===== src/rtl/cpu_controller_pkg.sv =====
// Shared types and constants for the instruction controller.
// Contents: FSM state enum, opcode/op field values, ALU operation encodings,
// and the sign-extension helper for the 8-bit immediate.
package cpu_pkg;

    typedef enum logic [2:0] {
        S_WAIT,
        S_DECODE,
        S_GETA,
        S_GETB,
        S_ALU,
        S_WREG,
        S_WIMM
    } state_e;

    // Instruction class in IR[15:13]
    localparam logic [2:0] OPC_MOV = 3'b110;
    localparam logic [2:0] OPC_ALU = 3'b101;

    // Sub-operation in IR[12:11]; meaning depends on the opcode
    localparam logic [1:0] OP_ADD  = 2'b00;
    localparam logic [1:0] OP_CMP  = 2'b01;
    localparam logic [1:0] OP_AND  = 2'b10;
    localparam logic [1:0] OP_MVN  = 2'b11;
    localparam logic [1:0] OP_MOVI = 2'b10;
    localparam logic [1:0] OP_MOVR = 2'b00;

    // ALU operation codes driven on ALUop
    typedef enum logic [1:0] {
        ALUOP_ADD  = 2'b00,
        ALUOP_SUB  = 2'b01,
        ALUOP_AND  = 2'b10,
        ALUOP_NOTB = 2'b11
    } alu_op_e;

    function automatic logic [15:0] sext8(input logic [7:0] imm);
        return {{8{imm[7]}}, imm};
    endfunction

endpackage


===== src/rtl/cpu_controller_if.sv =====
// Control bundle between host, controller and datapath.
// Host side: s, load, in (to controller); w, err (from controller).
// Datapath side: register enables, selects, indices, shift, ALUop, datapath_in.
interface cpu_controller_if;
    logic        s;
    logic        load;
    logic [15:0] in;
    logic        w;
    logic        err;
    logic        vsel;
    logic        loada;
    logic        loadb;
    logic        loadc;
    logic        loads;
    logic        write;
    logic        asel;
    logic        bsel;
    logic [2:0]  readnum;
    logic [2:0]  writenum;
    logic [1:0]  shift;
    logic [1:0]  ALUop;
    logic [15:0] datapath_in;

    // Controller view: consumes host commands, drives every datapath control.
    modport master (
        input  s, load, in,
        output w, err, vsel, loada, loadb, loadc, loads, write,
        output asel, bsel, readnum, writenum, shift, ALUop, datapath_in
    );

    // Host/datapath view.
    modport slave (
        output s, load, in,
        input  w, err, vsel, loada, loadb, loadc, loads, write,
        input  asel, bsel, readnum, writenum, shift, ALUop, datapath_in
    );
endinterface


===== src/rtl/cpu_controller_decoder.sv =====
// Combinational field extraction from the instruction register.
// Ports: ir_i (16-bit IR) -> opcode, op, register indices, shift, sximm8,
// and an illegal flag for encodings outside the supported instruction set.
module instr_decoder
    import cpu_pkg::*;
(
    input  logic [15:0] ir_i,
    output logic [2:0]  opcode_o,
    output logic [1:0]  op_o,
    output logic [2:0]  rn_o,
    output logic [2:0]  rd_o,
    output logic [2:0]  rm_o,
    output logic [1:0]  shift_o,
    output logic [15:0] sximm8_o,
    output logic        illegal_o
);

    assign opcode_o = ir_i[15:13];
    assign op_o     = ir_i[12:11];
    assign rn_o     = ir_i[10:8];
    assign rd_o     = ir_i[7:5];
    assign shift_o  = ir_i[4:3];
    assign rm_o     = ir_i[2:0];
    assign sximm8_o = sext8(ir_i[7:0]);

    // Every op of the ALU class is legal; MOV only has the imm and reg forms.
    always_comb begin
        illegal_o = 1'b1;
        if (opcode_o == OPC_ALU)
            illegal_o = 1'b0;
        else if (opcode_o == OPC_MOV && (op_o == OP_MOVI || op_o == OP_MOVR))
            illegal_o = 1'b0;
    end

endmodule


===== src/rtl/cpu_controller.sv =====
// Instruction register + sequencing FSM driving the register-file/ALU datapath.
// Ports: clk, reset (async, active-high); bus (master modport): s/load/in from
// the host, w/err status, and all datapath control outputs (Moore-decoded).
module cpu_controller
    import cpu_pkg::*;
(
    input  logic              clk,
    input  logic              reset,
    cpu_controller_if.master  bus
);

    state_e      state_q;
    logic [15:0] ir_q;
    logic        err_q;

    logic [2:0]  opcode;
    logic [1:0]  op;
    logic [2:0]  rn, rd, rm;
    logic [1:0]  shift;
    logic [15:0] sximm8;
    logic        illegal;

    instr_decoder u_dec (
        .ir_i      (ir_q),
        .opcode_o  (opcode),
        .op_o      (op),
        .rn_o      (rn),
        .rd_o      (rd),
        .rm_o      (rm),
        .shift_o   (shift),
        .sximm8_o  (sximm8),
        .illegal_o (illegal)
    );

    logic is_movi, is_movr, is_mvn, is_cmp;
    assign is_movi = (opcode == OPC_MOV) && (op == OP_MOVI);
    assign is_movr = (opcode == OPC_MOV) && (op == OP_MOVR);
    assign is_mvn  = (opcode == OPC_ALU) && (op == OP_MVN);
    assign is_cmp  = (opcode == OPC_ALU) && (op == OP_CMP);

    always_ff @(posedge clk or posedge reset) begin
        if (reset) begin
            state_q <= S_WAIT;
            ir_q    <= '0;
            err_q   <= 1'b0;
        end else begin
            // IR is only writable while idle; a simultaneous s sees the new
            // word because DECODE evaluates IR one cycle later.
            if (state_q == S_WAIT && bus.load)
                ir_q <= bus.in;

            case (state_q)
                S_WAIT: begin
                    if (bus.s) begin
                        state_q <= S_DECODE;
                        err_q   <= 1'b0;
                    end
                end
                S_DECODE: begin
                    if (illegal) begin
                        state_q <= S_WAIT;
                        err_q   <= 1'b1;
                    end else if (is_movi) begin
                        state_q <= S_WIMM;
                    end else if (is_movr || is_mvn) begin
                        // Single-operand forms skip the A read.
                        state_q <= S_GETB;
                    end else begin
                        state_q <= S_GETA;
                    end
                end
                S_GETA:  state_q <= S_GETB;
                S_GETB:  state_q <= S_ALU;
                S_ALU:   state_q <= is_cmp ? S_WAIT : S_WREG;
                S_WREG:  state_q <= S_WAIT;
                S_WIMM:  state_q <= S_WAIT;
                default: state_q <= S_WAIT;
            endcase
        end
    end

    always_comb begin
        bus.w           = (state_q == S_WAIT);
        bus.err         = err_q;
        bus.vsel        = 1'b0;
        bus.loada       = 1'b0;
        bus.loadb       = 1'b0;
        bus.loadc       = 1'b0;
        bus.loads       = 1'b0;
        bus.write       = 1'b0;
        bus.asel        = 1'b0;
        bus.bsel        = 1'b0;
        bus.readnum     = 3'd0;
        bus.writenum    = 3'd0;
        bus.shift       = 2'd0;
        bus.ALUop       = 2'd0;
        bus.datapath_in = sximm8;

        case (state_q)
            S_GETA: begin
                bus.readnum = rn;
                bus.loada   = 1'b1;
            end
            S_GETB: begin
                bus.readnum = rm;
                bus.loadb   = 1'b1;
                bus.shift   = shift;
            end
            S_ALU: begin
                // Shift stays valid so the shifted B reaches the ALU this cycle.
                bus.shift = shift;
                bus.asel  = is_movr || is_mvn;
                // MOV reg is computed as 0 + shifted B.
                bus.ALUop = is_movr ? ALUOP_ADD : op;
                if (is_cmp)
                    bus.loads = 1'b1;
                else
                    bus.loadc = 1'b1;
            end
            S_WREG: begin
                bus.write    = 1'b1;
                bus.writenum = rd;
                bus.vsel     = 1'b0;
            end
            S_WIMM: begin
                bus.write    = 1'b1;
                bus.writenum = rn;
                bus.vsel     = 1'b1;
            end
            default: ;
        endcase
    end

endmodule


===== src/flat_wrapper.sv =====
// flat-port wrapper written by rule: the top's interface ports become plain ports
module cpu_controller_flat import cpu_pkg::*;
  (clk, reset, bus_s, bus_load, bus_in, bus_w, bus_err, bus_vsel, bus_loada, bus_loadb, bus_loadc, bus_loads, bus_write, bus_asel, bus_bsel, bus_readnum, bus_writenum, bus_shift, bus_ALUop, bus_datapath_in);
  cpu_controller_if bus_i ();
  input  logic clk;
  input  logic reset;
  input wire logic [$bits(bus_i.s)-1:0] bus_s;
  input wire logic [$bits(bus_i.load)-1:0] bus_load;
  input wire logic [$bits(bus_i.in)-1:0] bus_in;
  output wire logic [$bits(bus_i.w)-1:0] bus_w;
  output wire logic [$bits(bus_i.err)-1:0] bus_err;
  output wire logic [$bits(bus_i.vsel)-1:0] bus_vsel;
  output wire logic [$bits(bus_i.loada)-1:0] bus_loada;
  output wire logic [$bits(bus_i.loadb)-1:0] bus_loadb;
  output wire logic [$bits(bus_i.loadc)-1:0] bus_loadc;
  output wire logic [$bits(bus_i.loads)-1:0] bus_loads;
  output wire logic [$bits(bus_i.write)-1:0] bus_write;
  output wire logic [$bits(bus_i.asel)-1:0] bus_asel;
  output wire logic [$bits(bus_i.bsel)-1:0] bus_bsel;
  output wire logic [$bits(bus_i.readnum)-1:0] bus_readnum;
  output wire logic [$bits(bus_i.writenum)-1:0] bus_writenum;
  output wire logic [$bits(bus_i.shift)-1:0] bus_shift;
  output wire logic [$bits(bus_i.ALUop)-1:0] bus_ALUop;
  output wire logic [$bits(bus_i.datapath_in)-1:0] bus_datapath_in;
  assign bus_i.s = bus_s;
  assign bus_i.load = bus_load;
  assign bus_i.in = bus_in;
  assign bus_w = bus_i.w;
  assign bus_err = bus_i.err;
  assign bus_vsel = bus_i.vsel;
  assign bus_loada = bus_i.loada;
  assign bus_loadb = bus_i.loadb;
  assign bus_loadc = bus_i.loadc;
  assign bus_loads = bus_i.loads;
  assign bus_write = bus_i.write;
  assign bus_asel = bus_i.asel;
  assign bus_bsel = bus_i.bsel;
  assign bus_readnum = bus_i.readnum;
  assign bus_writenum = bus_i.writenum;
  assign bus_shift = bus_i.shift;
  assign bus_ALUop = bus_i.ALUop;
  assign bus_datapath_in = bus_i.datapath_in;
  cpu_controller u_core (.clk(clk), .reset(reset), .bus(bus_i));
endmodule

===== config.mk =====
export PLATFORM = asap7
export DESIGN_NAME = cpu_controller_flat
export DESIGN_NICKNAME = d
export VERILOG_FILES = /design/src/rtl/cpu_controller_pkg.sv /design/src/rtl/cpu_controller_if.sv /design/src/rtl/cpu_controller_decoder.sv /design/src/rtl/cpu_controller.sv /design/src/flat_wrapper.sv
export SDC_FILE = /design/constraint.sdc
export NUM_CORES = 1
export LEC_CHECK = 0
export BUFFER_PORTS_ARGS = -buffer_cell BUFx2_ASAP7_75t_R
export CAP_MARGIN = 20
export CORE_MARGIN = 3
export CORE_UTILIZATION = 43
export CORNER = WC
export DETAILED_ROUTE_END_ITERATION = 8
export PLACE_DENSITY = 0.75
export RECOVER_POWER = 50
export SYNTH_ARGS = -nofsm -noshare
export SYNTH_HDL_FRONTEND = slang
export SYNTH_SLANG_ARGS = --single-unit

===== constraint.sdc =====
# times in ps, capacitances in fF
create_clock -name clk -period 290 [get_ports clk]
set_input_delay 0 -clock clk [delete_from_list [all_inputs] [get_ports clk]]
set_output_delay 0 -clock clk [all_outputs]
set_load 1 [all_outputs]

# After elaboration in Yosys (flattened, before gate mapping)
# Cells that the tools add are included.
[word_totals] reg_bits=20 word_cells=55 output_inout_bits=36
[op_classes] n_reduce_logical=14 muxes=25 eq_ne=13
[ops] cell="$eq A3 B3 Y1 const B" n=5
[ops] cell="$pmux W3 S5" n=1
[ops] cell="$mux W1" n=14
[ops] cell="$mux W3" n=4
[ops] cell="$pmux W3 S2" n=2
[ops] cell="$eq A3 B2 Y1 const B" n=2
[ops] cell="$logic_and A1 B1 Y1" n=6
[ops] cell="$mux W2" n=3
[ops] cell="$eq A2 B2 Y1 const B" n=2
[ops] cell="$reduce_or A2 Y1" n=2
[ops] cell="$eq A3 B1 Y1 const B" n=1
[ops] cell="$logic_not A3 Y1" n=1
[ops] cell="$reduce_and A3 Y1" n=1
[ops] cell="$eq A2 B1 Y1 const B" n=1
[ops] cell="$logic_not A2 Y1" n=1
[ops] cell="$logic_or A1 B1 Y1" n=2
[ops] cell="$ne A2 B1 Y1 const B" n=1
[ops] cell="$ne A2 B2 Y1 const B" n=1
[ops] cell="$pmux W1 S2" n=1
[ops] cell="$reduce_bool A2 Y1" n=1

# Longest topological paths before layout
# Gate-level depths: netlist of the first run.
[depth] word_depth=7 mapped_depth=5

# Modules after synthesis
# Synthesis of the first run repeated with hierarchy kept, for this count alone.
[hier_totals] hier_cells=174 area_unflattened_um2=20.660
[by_module_without_submodules] module="cpu_controller" n_inst=1 cells_each=137 area_per_inst_um2=17.948 seq_area_each_um2=7.582
[by_module_without_submodules] module="instr_decoder" n_inst=1 cells_each=37 area_per_inst_um2=2.712 seq_area_each_um2=0.000

# Worst setup path before layout of the first run
# Ideal clock, no wire load.
[synth_path] path_type="register -> register" start="register u_core.state_q[2]" end="register u_core.ir_q[10]" setup_slack_ps=-35.9 path_buffers=1 arrival_ps=291.9 stages_incl_launch_ff=5 path_cell_list="DFFASRHQNx1 > AND3x2 > NAND2x2 > BUFx3 > OA21x2"
[synth_between] elab_chain_len=2
[synth_lines] element="start: declaration" line="cpu_controller.sv:12" text="state_e state_q;"
[synth_lines] element="start signal: assignment" line="cpu_controller.sv:74" text="S_ALU: state_q <= is_cmp ? S_WAIT : S_WREG;"
[synth_lines] element="$logic_not A3 Y1" line="cpu_controller.sv:49" text="if (state_q == S_WAIT && bus.load)"
[synth_lines] element="$logic_and A1 B1 Y1" line="cpu_controller.sv:49"
[synth_lines] element="end signal: assignment" line="cpu_controller.sv:50" text="ir_q <= bus.in;"
[synth_lines] element="end: declaration" line="cpu_controller.sv:13" text="logic [15:0] ir_q;"
# No other way between the ends.
# A chain may end at the register's enable or synchronous reset.

# Worst setup path after layout of the first run
[layout_path] start="register u_core.state_q[2]" end="output port bus_readnum[0]"
[layout_between] elab_chain_len=2
[layout_lines] element="$eq A3 B2 Y1" line="cpu_controller.sv:99" text="case (state_q)"
[layout_lines] element="$pmux W3 S2 (*)" line="cpu_controller.sv:99"
[layout_lines] element="end: declaration" line="flat_wrapper.sv:20" text="output wire logic [$bits(bus_i.readnum)-1:0] bus_readnum;"
# Mark *: on every way between the ends. The rest lies on a longest branch, timed or not.

==> results of run 1 <==
power breakdown:
group | total [mW] | internal [mW] | switching, mW
Sequential | 0.138 | 0.109 | 0.0285
Combinational | 0.319 | 0.180 | 0.139
Clock | 0.0303 | 0.00959 | 0.0207
kinds of logic after synthesis:
logic type | after synthesis | synth area share [%]
compound gates | 45 | 26.0
buf+inv | 43 | 15.0
flops | 20 | 41.9
other cells | 2 | 0.484
simple gates | 32 | 16.5
per-stage QoR:
stage / TNS, ps / instance area (sq um)
2_1_floorplan: -493 / 19.1
3_5_place_dp: -528 / 24.5
5_1_grt: -2649 / 30.4
3_3_place_gp: -403 / 24.5
4_1_cts: -2294 / 29.6
6_report: -2409 / 30.4
what timing repair did:
item / 4_1_cts / 5_1_grt
resized for setup: 27 / 16
setup endpoints to repair: 46 / 47
setup buffers: 15 / 3
hold buffers: 35 / 0
cloned: 3 / 0
pin swaps: 9 / 5
endpoints found under the hold margin: 37 / 0
worst max-delay path, stage by stage, from the launching register on:
cell and delay (ps):
DFFASRHQNx1 115, INVx1 38, OR3x1 64, BUFx6f 36
OAI22x1 20, BUFx2 37
layer usage:
metal	vias up	global-route usage (%)	part of all wire, %
M5	0	2.62	8.6
M4	37	2.63	14
M7	-	0	0
M3	141	10.5	50
M2	945	7.23	27
M6	0	0	0
M1	709	-	-
registers in the layout, summed over array words and instances, names as in the netlist:
signal	flops
u_core.state_q	3
u_core.bus.err	1
u_core.ir_q	16
final cells by class:
cell class,instances,area (sq um),area share [%]
Clock buffer,3,0.219,0.720
Clock inverter,1,0.0729,0.240
Inverter,20,0.962,3.17
Multi-Input combinational cell,80,8.54,28.1
Sequential cell,20,7.58,25.0
Tap cell,46,1.34,4.42
Tie cell,21,0.919,3.03
Timing Repair Buffer,133,10.7,35.3
cell usage in the layout (no fill, tap or decap), types with 7 or more instances in the layout:
| cell type | count |
|---|---|
| TIEHIx1 | 20 |
| BUFx2 | 106 |
| DFFASRHQNx1 | 20 |
| OA21x2 | 17 |
| AO21x1 | 16 |
| BUFx6f | 7 |
| INVx1 | 14 |
| BUFx3 | 22 |
synthesized netlist by cell type (all sizes together):
master     number
AND2            4
AND3            4
AND4            3
AND5            1
AO21           16
AOI21           3
BUF            23
DFFASRHQN      20
INV            20
NAND2           7
NOR2            6
OA21           17
OA211           3
OAI22           6
OR2             1
OR3             5
OR5             1
TIEHI           1
TIELO           1
worst paths after layout:
path                                   startpoint                end  cells after the start
worst min register to register     u_core.bus.err     u_core.bus.err                      2
worst min-delay path                   bus_in[13]    u_core.ir_q[13]                      4
max in group asynchronous                   reset  u_core.state_q[1]                      3
worst max-delay path            u_core.state_q[2]     bus_readnum[0]                      5
min in group asynchronous                   reset    u_core.ir_q[14]                      3
worst max register to register  u_core.state_q[2]  u_core.state_q[0]                      7
==> flow_summary.ini, run 1 <==
[critical_path]
crit_type = register to output pin
start_kind = register
cp_max_fo = 4
arrival_ps = 381
required_ps = 290
critPathCaptureType = output pin
reg2reg_slack_ps = -84

[global_route]
grt_max_degree = 21
track_usage_pct = 4.72
grt_pass1_vias = 1834
grt_pass1_wl_microns = 932
overflow = 0

[routing]
vias = 1832
ant_nets = 0
wirelength_m2_microns = 166
drt_wl_total_microns = 616
wire_per_inst_microns = 1.90
via_per_inst = 5.65
drtPass1Iterations = 2
drc = 0
drtIter0Drc = 29
m3_length_microns = 307
m4_wirelength_microns = 89

[placed_design]
hpwl_microns = 445
dp.cells = 264
gp_congestion = 0.486
preCtsSetupSlack_ps = -24.6
port_buffers = 54

[synth]
synthTopCellsByArea = DFFASRHQNx1 42%, OA21x2 9.6%, AO21x1 7.7%, BUFx2 7.3%, OAI22x1 4.8%
synthDominantCellAreaShare_pct = 41.9
yosys_warnings = 1
syn_avg_cell_area_sq_um = 0.127
synthCells = 142
syn_area_sq_um = 18.1
ys_seq_area_share_pct = 41.9
ys_ff_latch = 20
synth_top_area_cell = DFFASRHQNx1
synthDistinctLibCells = 25

[floorplan]
dieArea_sq_um = 156
fp.dieW_microns = 12.5
fp.dieH_microns = 12.5
fp.coreArea_sq_um = 39.9
initial_core_util_pct = 45.3
io_pins = 56
core.rowCount = 23

[cells_and_area]
post-route-util_pct = 76.1
fin_cells = 324
drive_gt1_share_pct = 64.0
finalNetCount = 299
n_antenna_cell = 0
nFillCells = 187
area.growth.synth_to_final_pct = 67.9

[clocking]
cts_root_buffer = BUFx2
cts_buffers = 3
worstSkewPairLatency_ps = 70
cts_tree = built
clock-sinks = 20
htree_num_levels = 1
clkTransAtPathRegs_ps = 57
ctsLongestPathBuffers = 2

[worst_hold_path]
hp-class = primary input to register

[power_and_ir_drop]
powerDensity_nw_per_um2 = 16000
p_leak_nw = 364
total_power_mw = 0.487
ir_drop_v = 0.00541

[timing]
drv_slew = 0
finalCritPeriodShare_pct = 131
timing.final.ws_setup_ps = -90.9
finClkSkew_ps = 6.63
min_period_ps = 381
setup_violations = 38
holdWs_ps = 5.47
tightest_slew_ps = 264
rsz0062_at_grt = yes
hold_violations = 0
clock.fmax_mhz = 2630
max-slew-margin-rel_pct = 17.4

[run_status]
outcome = finished, violations left
violations = setup timing

[flow_run]
maxCapViolCount = 0
Note: power is estimated with default switching activity, not from simulation.
==> run 2, diff against run 1 <==
Settings changed: CELL_PAD_IN_SITES_DETAIL_PLACEMENT set to 2, CELL_PAD_IN_SITES_GLOBAL_PLACEMENT set to 2, CORE_UTILIZATION 43 to 27, PLACE_DENSITY 0.75 to unset, PLACE_DENSITY_LB_ADDON set to 0.1.
==> flow_summary.ini, run 2 (same netlist as run 1, synthesis figures left out) <==
[cells_and_area]
finalNetCount = 305
top_register = u_core.ir_q
final_area_sq_um = 31.4
mostFrequentLayoutCell = BUFx2
n_antenna_cell = 0
seq_area_sq_um = 7.58
largest_reg_flops = 16
multi_input_area_sq_um = 8.47
drive_gt1_share_pct = 64.4
nFillCells = 464
fin_cells = 342
final_cell_mix = 107 x BUFx2, 25 x BUFx3, 20 x DFFASRHQNx1, 20 x TIEHIx1, 17 x OA21x2
area.growth.synth_to_final_pct = 73.6
post-route-util_pct = 49.2

[timing]
rsz0062_at_grt = yes
setup_violations = 37
clock.fmax_mhz = 2630
tightest_slew_ps = 124
drv_slew = 0
finalCritPeriodShare_pct = 131
min_period_ps = 380
finClkSkew_ps = 3.98
max-slew-margin-rel_pct = 61.2
holdWs_ps = 2.37
hold_violations = 0
timing.final.ws_setup_ps = -89.7

[global_route]
m4_usage_pct = 3.27
grtUsagem2_pct = 6.54
track_usage_pct = 4.10
grt_pass1_vias = 1885
overflow = 0
busiest_layer = M3
grt_use_m3_pct = 8.73
grt_pass1_wl_microns = 1020
grt_max_degree = 15

[placed_design]
postPlaceCellArea_sq_um = 25.0
port_buffers = 54
dp.cells = 278
hpwl_microns = 514
gp_congestion = 0.519
preCtsSetupSlack_ps = -24.4

[run_status]
violations = setup timing
outcome = finished, violations left

[routing]
ant_nets = 0
via_per_inst = 5.27
drc = 0
drtPass1Iterations = 4
drt_wl_total_microns = 746
drtIter0Drc = 30
vias = 1801
wire_per_inst_microns = 2.18

[floorplan]
fp.dieW_microns = 14.2
fp.coreArea_sq_um = 63.8
initial_core_util_pct = 28.3
dieArea_sq_um = 201
fp.dieH_microns = 14.2
core.rowCount = 29
io_pins = 56

[clocking]
cts_root_buffer = BUFx2
cts_buffers = 3
clock-sinks = 20
cts_tree = built
htree_num_levels = 1
ctsLongestPathBuffers = 2
worstSkewPairLatency_ps = 69
clkTransAtPathRegs_ps = 54

[critical_path]
reg2reg_from = u_core.ir_q[12]
setup.worst_path.start = u_core.state_q[1]
cp_max_fo = 4
crit_type = register to output pin
critPathCaptureType = output pin
start_kind = register
arrival_ps = 380
required_ps = 290

[power_and_ir_drop]
ir_drop_v = 0.00290
powerDensity_nw_per_um2 = 16100
p_leak_nw = 385

[flow_run]
maxCapViolCount = 0

[worst_hold_path]
hp-class = primary input to async pin
## run 2: cell types whose count changed in the layout (fill, tap and decap cells not counted), sizes merged
cell,previous run,this run
BUF,136,143
INV,21,20
## run 2: stage by stage
step | power [mW] | TNS, ps
6_report | 0.504 | -2211
5_1_grt | 0.528 | -2554
4_1_cts | 0.464 | -1966
3_5_place_dp | 0.390 | -538
3_3_place_gp | 0.384 | -421
2_1_floorplan | 0.319 | -493
## run 2: worst paths after layout
check                                     to  slack, ps  depth (start not counted)
max in group asynchronous    u_core.ir_q[12]        167                          5
hold / removal               u_core.ir_q[11]          2                          4
setup reg to reg           u_core.state_q[2]        -53                          7
hold reg to reg               u_core.bus.err        106                          2
setup / recovery              bus_readnum[1]        -90                          5
min in group clk              u_core.ir_q[9]          4                          4
## run 2: what timing repair did
item                       in CTS  in global routing
setup endpoints to repair      47                 47
gates resized for setup        21                 28
gates cloned                    1                  2
setup buffers                  12                 11
pin swaps                       9                  9
hold buffers                   35                  1
hold endpoints to repair       24                  1
## run 2: where the power goes
part	switching, mW	internal, mW	leakage, nW
clock network	0.0204	0.0174	6.13
logic	0.143	0.186	327
registers	0.0281	0.109	51.6
## run 2: critical path, cell delays in order, from the launching register on
cell	delay, ps
DFFASRHQNx1	121
BUFx3	45
OR3x1	53
BUFx6f	36
OAI22x1	20
BUFx3	33
## run 2: area by class of cell
type | instances | share of cell area [%]
multi-input cells | 80 | 27.0
tie cells | 21 | 2.93
inverters | 20 | 3.16
well taps | 58 | 5.39
flip-flops and latches | 20 | 24.2
repair buffers | 139 | 36.1
clock buffers | 4 | 1.25
## run 2: layer usage
metal	share of wire (%)	wire length, microns
M7	0	0
M6	0	0
M5	3.9	29
M4	13	99
M3	50	376
M2	32	240
==> run 3, diff against run 2 <==
Settings changed: PLACE_DENSITY set to 0.75, PLACE_DENSITY_LB_ADDON 0.1 to unset.
==> flow_summary.ini, run 3 (same netlist as run 1, synthesis figures left out) <==
[placed_design]
port_buffers = 54
dp.cells = 277
hpwl_microns = 504
gp_congestion = 0.514
postPlaceCellArea_sq_um = 25.0

[critical_path]
crit_slowest_cell = DFFASRHQNx1
cp_common_cell = BUFx3
cp.depth = 5
cp_max_fo = 4
setup.worst_path.start = u_core.state_q[2]
critPathCaptureType = output pin
arrival_ps = 390
path_cells = BUFx3, OR3x1, AND2x2, NOR2x1, BUFx3
crit_type = register to output pin
required_ps = 290
reg2reg_from = u_core.state_q[1]
crit_family = flip-flops
slowest_delay_ps = 123
rr_endpoint = u_core.ir_q[1]
endpoint = bus_shift[0]
reg2reg_depth = 6
reg2reg_slack_ps = -59
path_buf_inv = 2
start_kind = register

[power_and_ir_drop]
pwr-share-seq_pct = 28.0
p_leak_nw = 367
ir_drop_v = 0.00295
switching_share_pct = 39.2
powerDensity_nw_per_um2 = 16100
total_power_mw = 0.494
p_sw_mw = 0.194
p_comb_share_pct = 65.5
internal_power_mw = 0.300
clkPwrFrac_pct = 6.5

[floorplan]
dieArea_sq_um = 201
fp.dieW_microns = 14.2
io_pins = 56
fp.coreArea_sq_um = 63.8
fp.dieH_microns = 14.2
core.rowCount = 29
initial_core_util_pct = 28.3

[cells_and_area]
n_antenna_cell = 0
nFillCells = 459
final_cell_mix = 102 x BUFx2, 29 x BUFx3, 20 x DFFASRHQNx1, 20 x TIEHIx1, 17 x OA21x2
top_register = u_core.ir_q
fin_cells = 338
mostFrequentLayoutCell = BUFx2
area.growth.synth_to_final_pct = 69.8
post-route-util_pct = 48.1
seq_area_sq_um = 7.58
multi_input_area_sq_um = 8.27
final_area_sq_um = 30.7
drive_gt1_share_pct = 62.5
finalNetCount = 301
largest_reg_flops = 16

[routing]
vias = 1891
drtPass1Iterations = 2
ant_nets = 0
drtIter0Drc = 19
drt_wl_total_microns = 790
wire_per_inst_microns = 2.34
via_per_inst = 5.59
drc = 0

[timing]
max-slew-margin-rel_pct = 56.4
setup_violations = 38
finalCritPeriodShare_pct = 135
rsz0062_at_grt = yes
timing.final.ws_setup_ps = -100
min_period_ps = 390
hold_violations = 8
tightest_slew_ps = 139
finClkSkew_ps = 7.45
holdWs_ps = -2.72
clock.fmax_mhz = 2560
drv_slew = 0

[clocking]
cts_tree = built
clkTransAtPathRegs_ps = 62
clock-sinks = 20
cts_buffers = 3
htree_num_levels = 1
cts_root_buffer = BUFx2
ctsLongestPathBuffers = 2
worstSkewPairLatency_ps = 73

[run_status]
outcome = finished, violations left
violations = hold timing, setup timing

[global_route]
grt_max_degree = 21
grt_pass1_vias = 2002
grt_pass1_wl_microns = 1190
track_usage_pct = 4.78
overflow = 0

[worst_hold_path]
hp-class = primary input to async pin

[flow_run]
maxCapViolCount = 0
[run 3: cell types whose count changed in the layout (fill, tap and decap cells not counted)]
cell | previous run | this run
BUFx2 | 107 | 102
BUFx3 | 25 | 29
BUFx4f | 0 | 1
BUFx6f | 9 | 6
BUFx8 | 1 | 0
INVx1 | 13 | 16
INVx2 | 6 | 3
INVx3 | 1 | 2
NAND2x1 | 5 | 6
NAND2x2 | 5 | 3
[run 3: layout make-up]
| class | instances | area share (%) |
|---|---|---|
| clock buffer | 3 | 0.712 |
| tap | 58 | 5.51 |
| multi-input combinational | 79 | 26.9 |
| sequential | 20 | 24.7 |
| timing repair buffer | 136 | 35.8 |
| inverter | 20 | 3.09 |
| tie | 21 | 2.99 |
| clock inverter | 1 | 0.237 |
[run 3: power by group through the flow]
| stage | logic, mW | clock network (mW) | registers (mW) |
|---|---|---|---|
| after floorplan | 0.183 | 0 | 0.137 |
| after global placement | 0.246 | 0 | 0.139 |
| after detailed placement | 0.249 | 0 | 0.140 |
| after CTS | 0.310 | 0.0315 | 0.136 |
| after global routing | 0.341 | 0.0341 | 0.141 |
| final | 0.324 | 0.0319 | 0.138 |
[run 3: worst min-delay path by stage]
stage,start,end,slack [ps],cells after the start
after global routing,bus_in[4],u_core.ir_q[4],0.3,4
final,reset,u_core.state_q[2],-3,4
after floorplan,bus_in[0],u_core.ir_q[0],15,1
after detailed placement,bus_in[11],u_core.ir_q[11],41,2
after CTS,bus_in[2],u_core.ir_q[2],1,4
after global placement,bus_in[0],u_core.ir_q[0],40,2
[run 3: what timing repair did]
item / 4_1_cts / 5_1_grt
setup endpoints to repair: 47 / 47
gates resized for setup: 32 / 14
setup buffers: 17 / 3
gates cloned: 3 / 0
pin swaps: 10 / 5
hold buffers: 35 / 0
hold endpoints to repair: 37 / 0
[run 3: tightest hold or removal path, cell delays in order]
cell,delay (ps)
BUFx2,23
BUFx2,27
INVx1,10
BUFx2,70
[run 3: per-layer routing]
| layer | GRT usage, % | up-vias | wire (microns) |
|---|---|---|---|
| M4 | 3.67 | 33 | 112 |
| M2 | 7.68 | 1052 | 250 |
| M6 | 0 | 0 | 0 |
| M7 | 0 | - | 0 |
| M1 | - | 712 | - |
| M3 | 10.3 | 94 | 382 |
| M5 | 1.62 | 0 | 44 |
[run 3: per-stage QoR]
step	setup slack, ps	setup TNS (ps)
after floorplan	-35.2	-493
after global placement	-21.3	-493
after detailed placement	-27.9	-605
after CTS	-91.5	-1906
after global routing	-110	-2851
final	-100	-2453
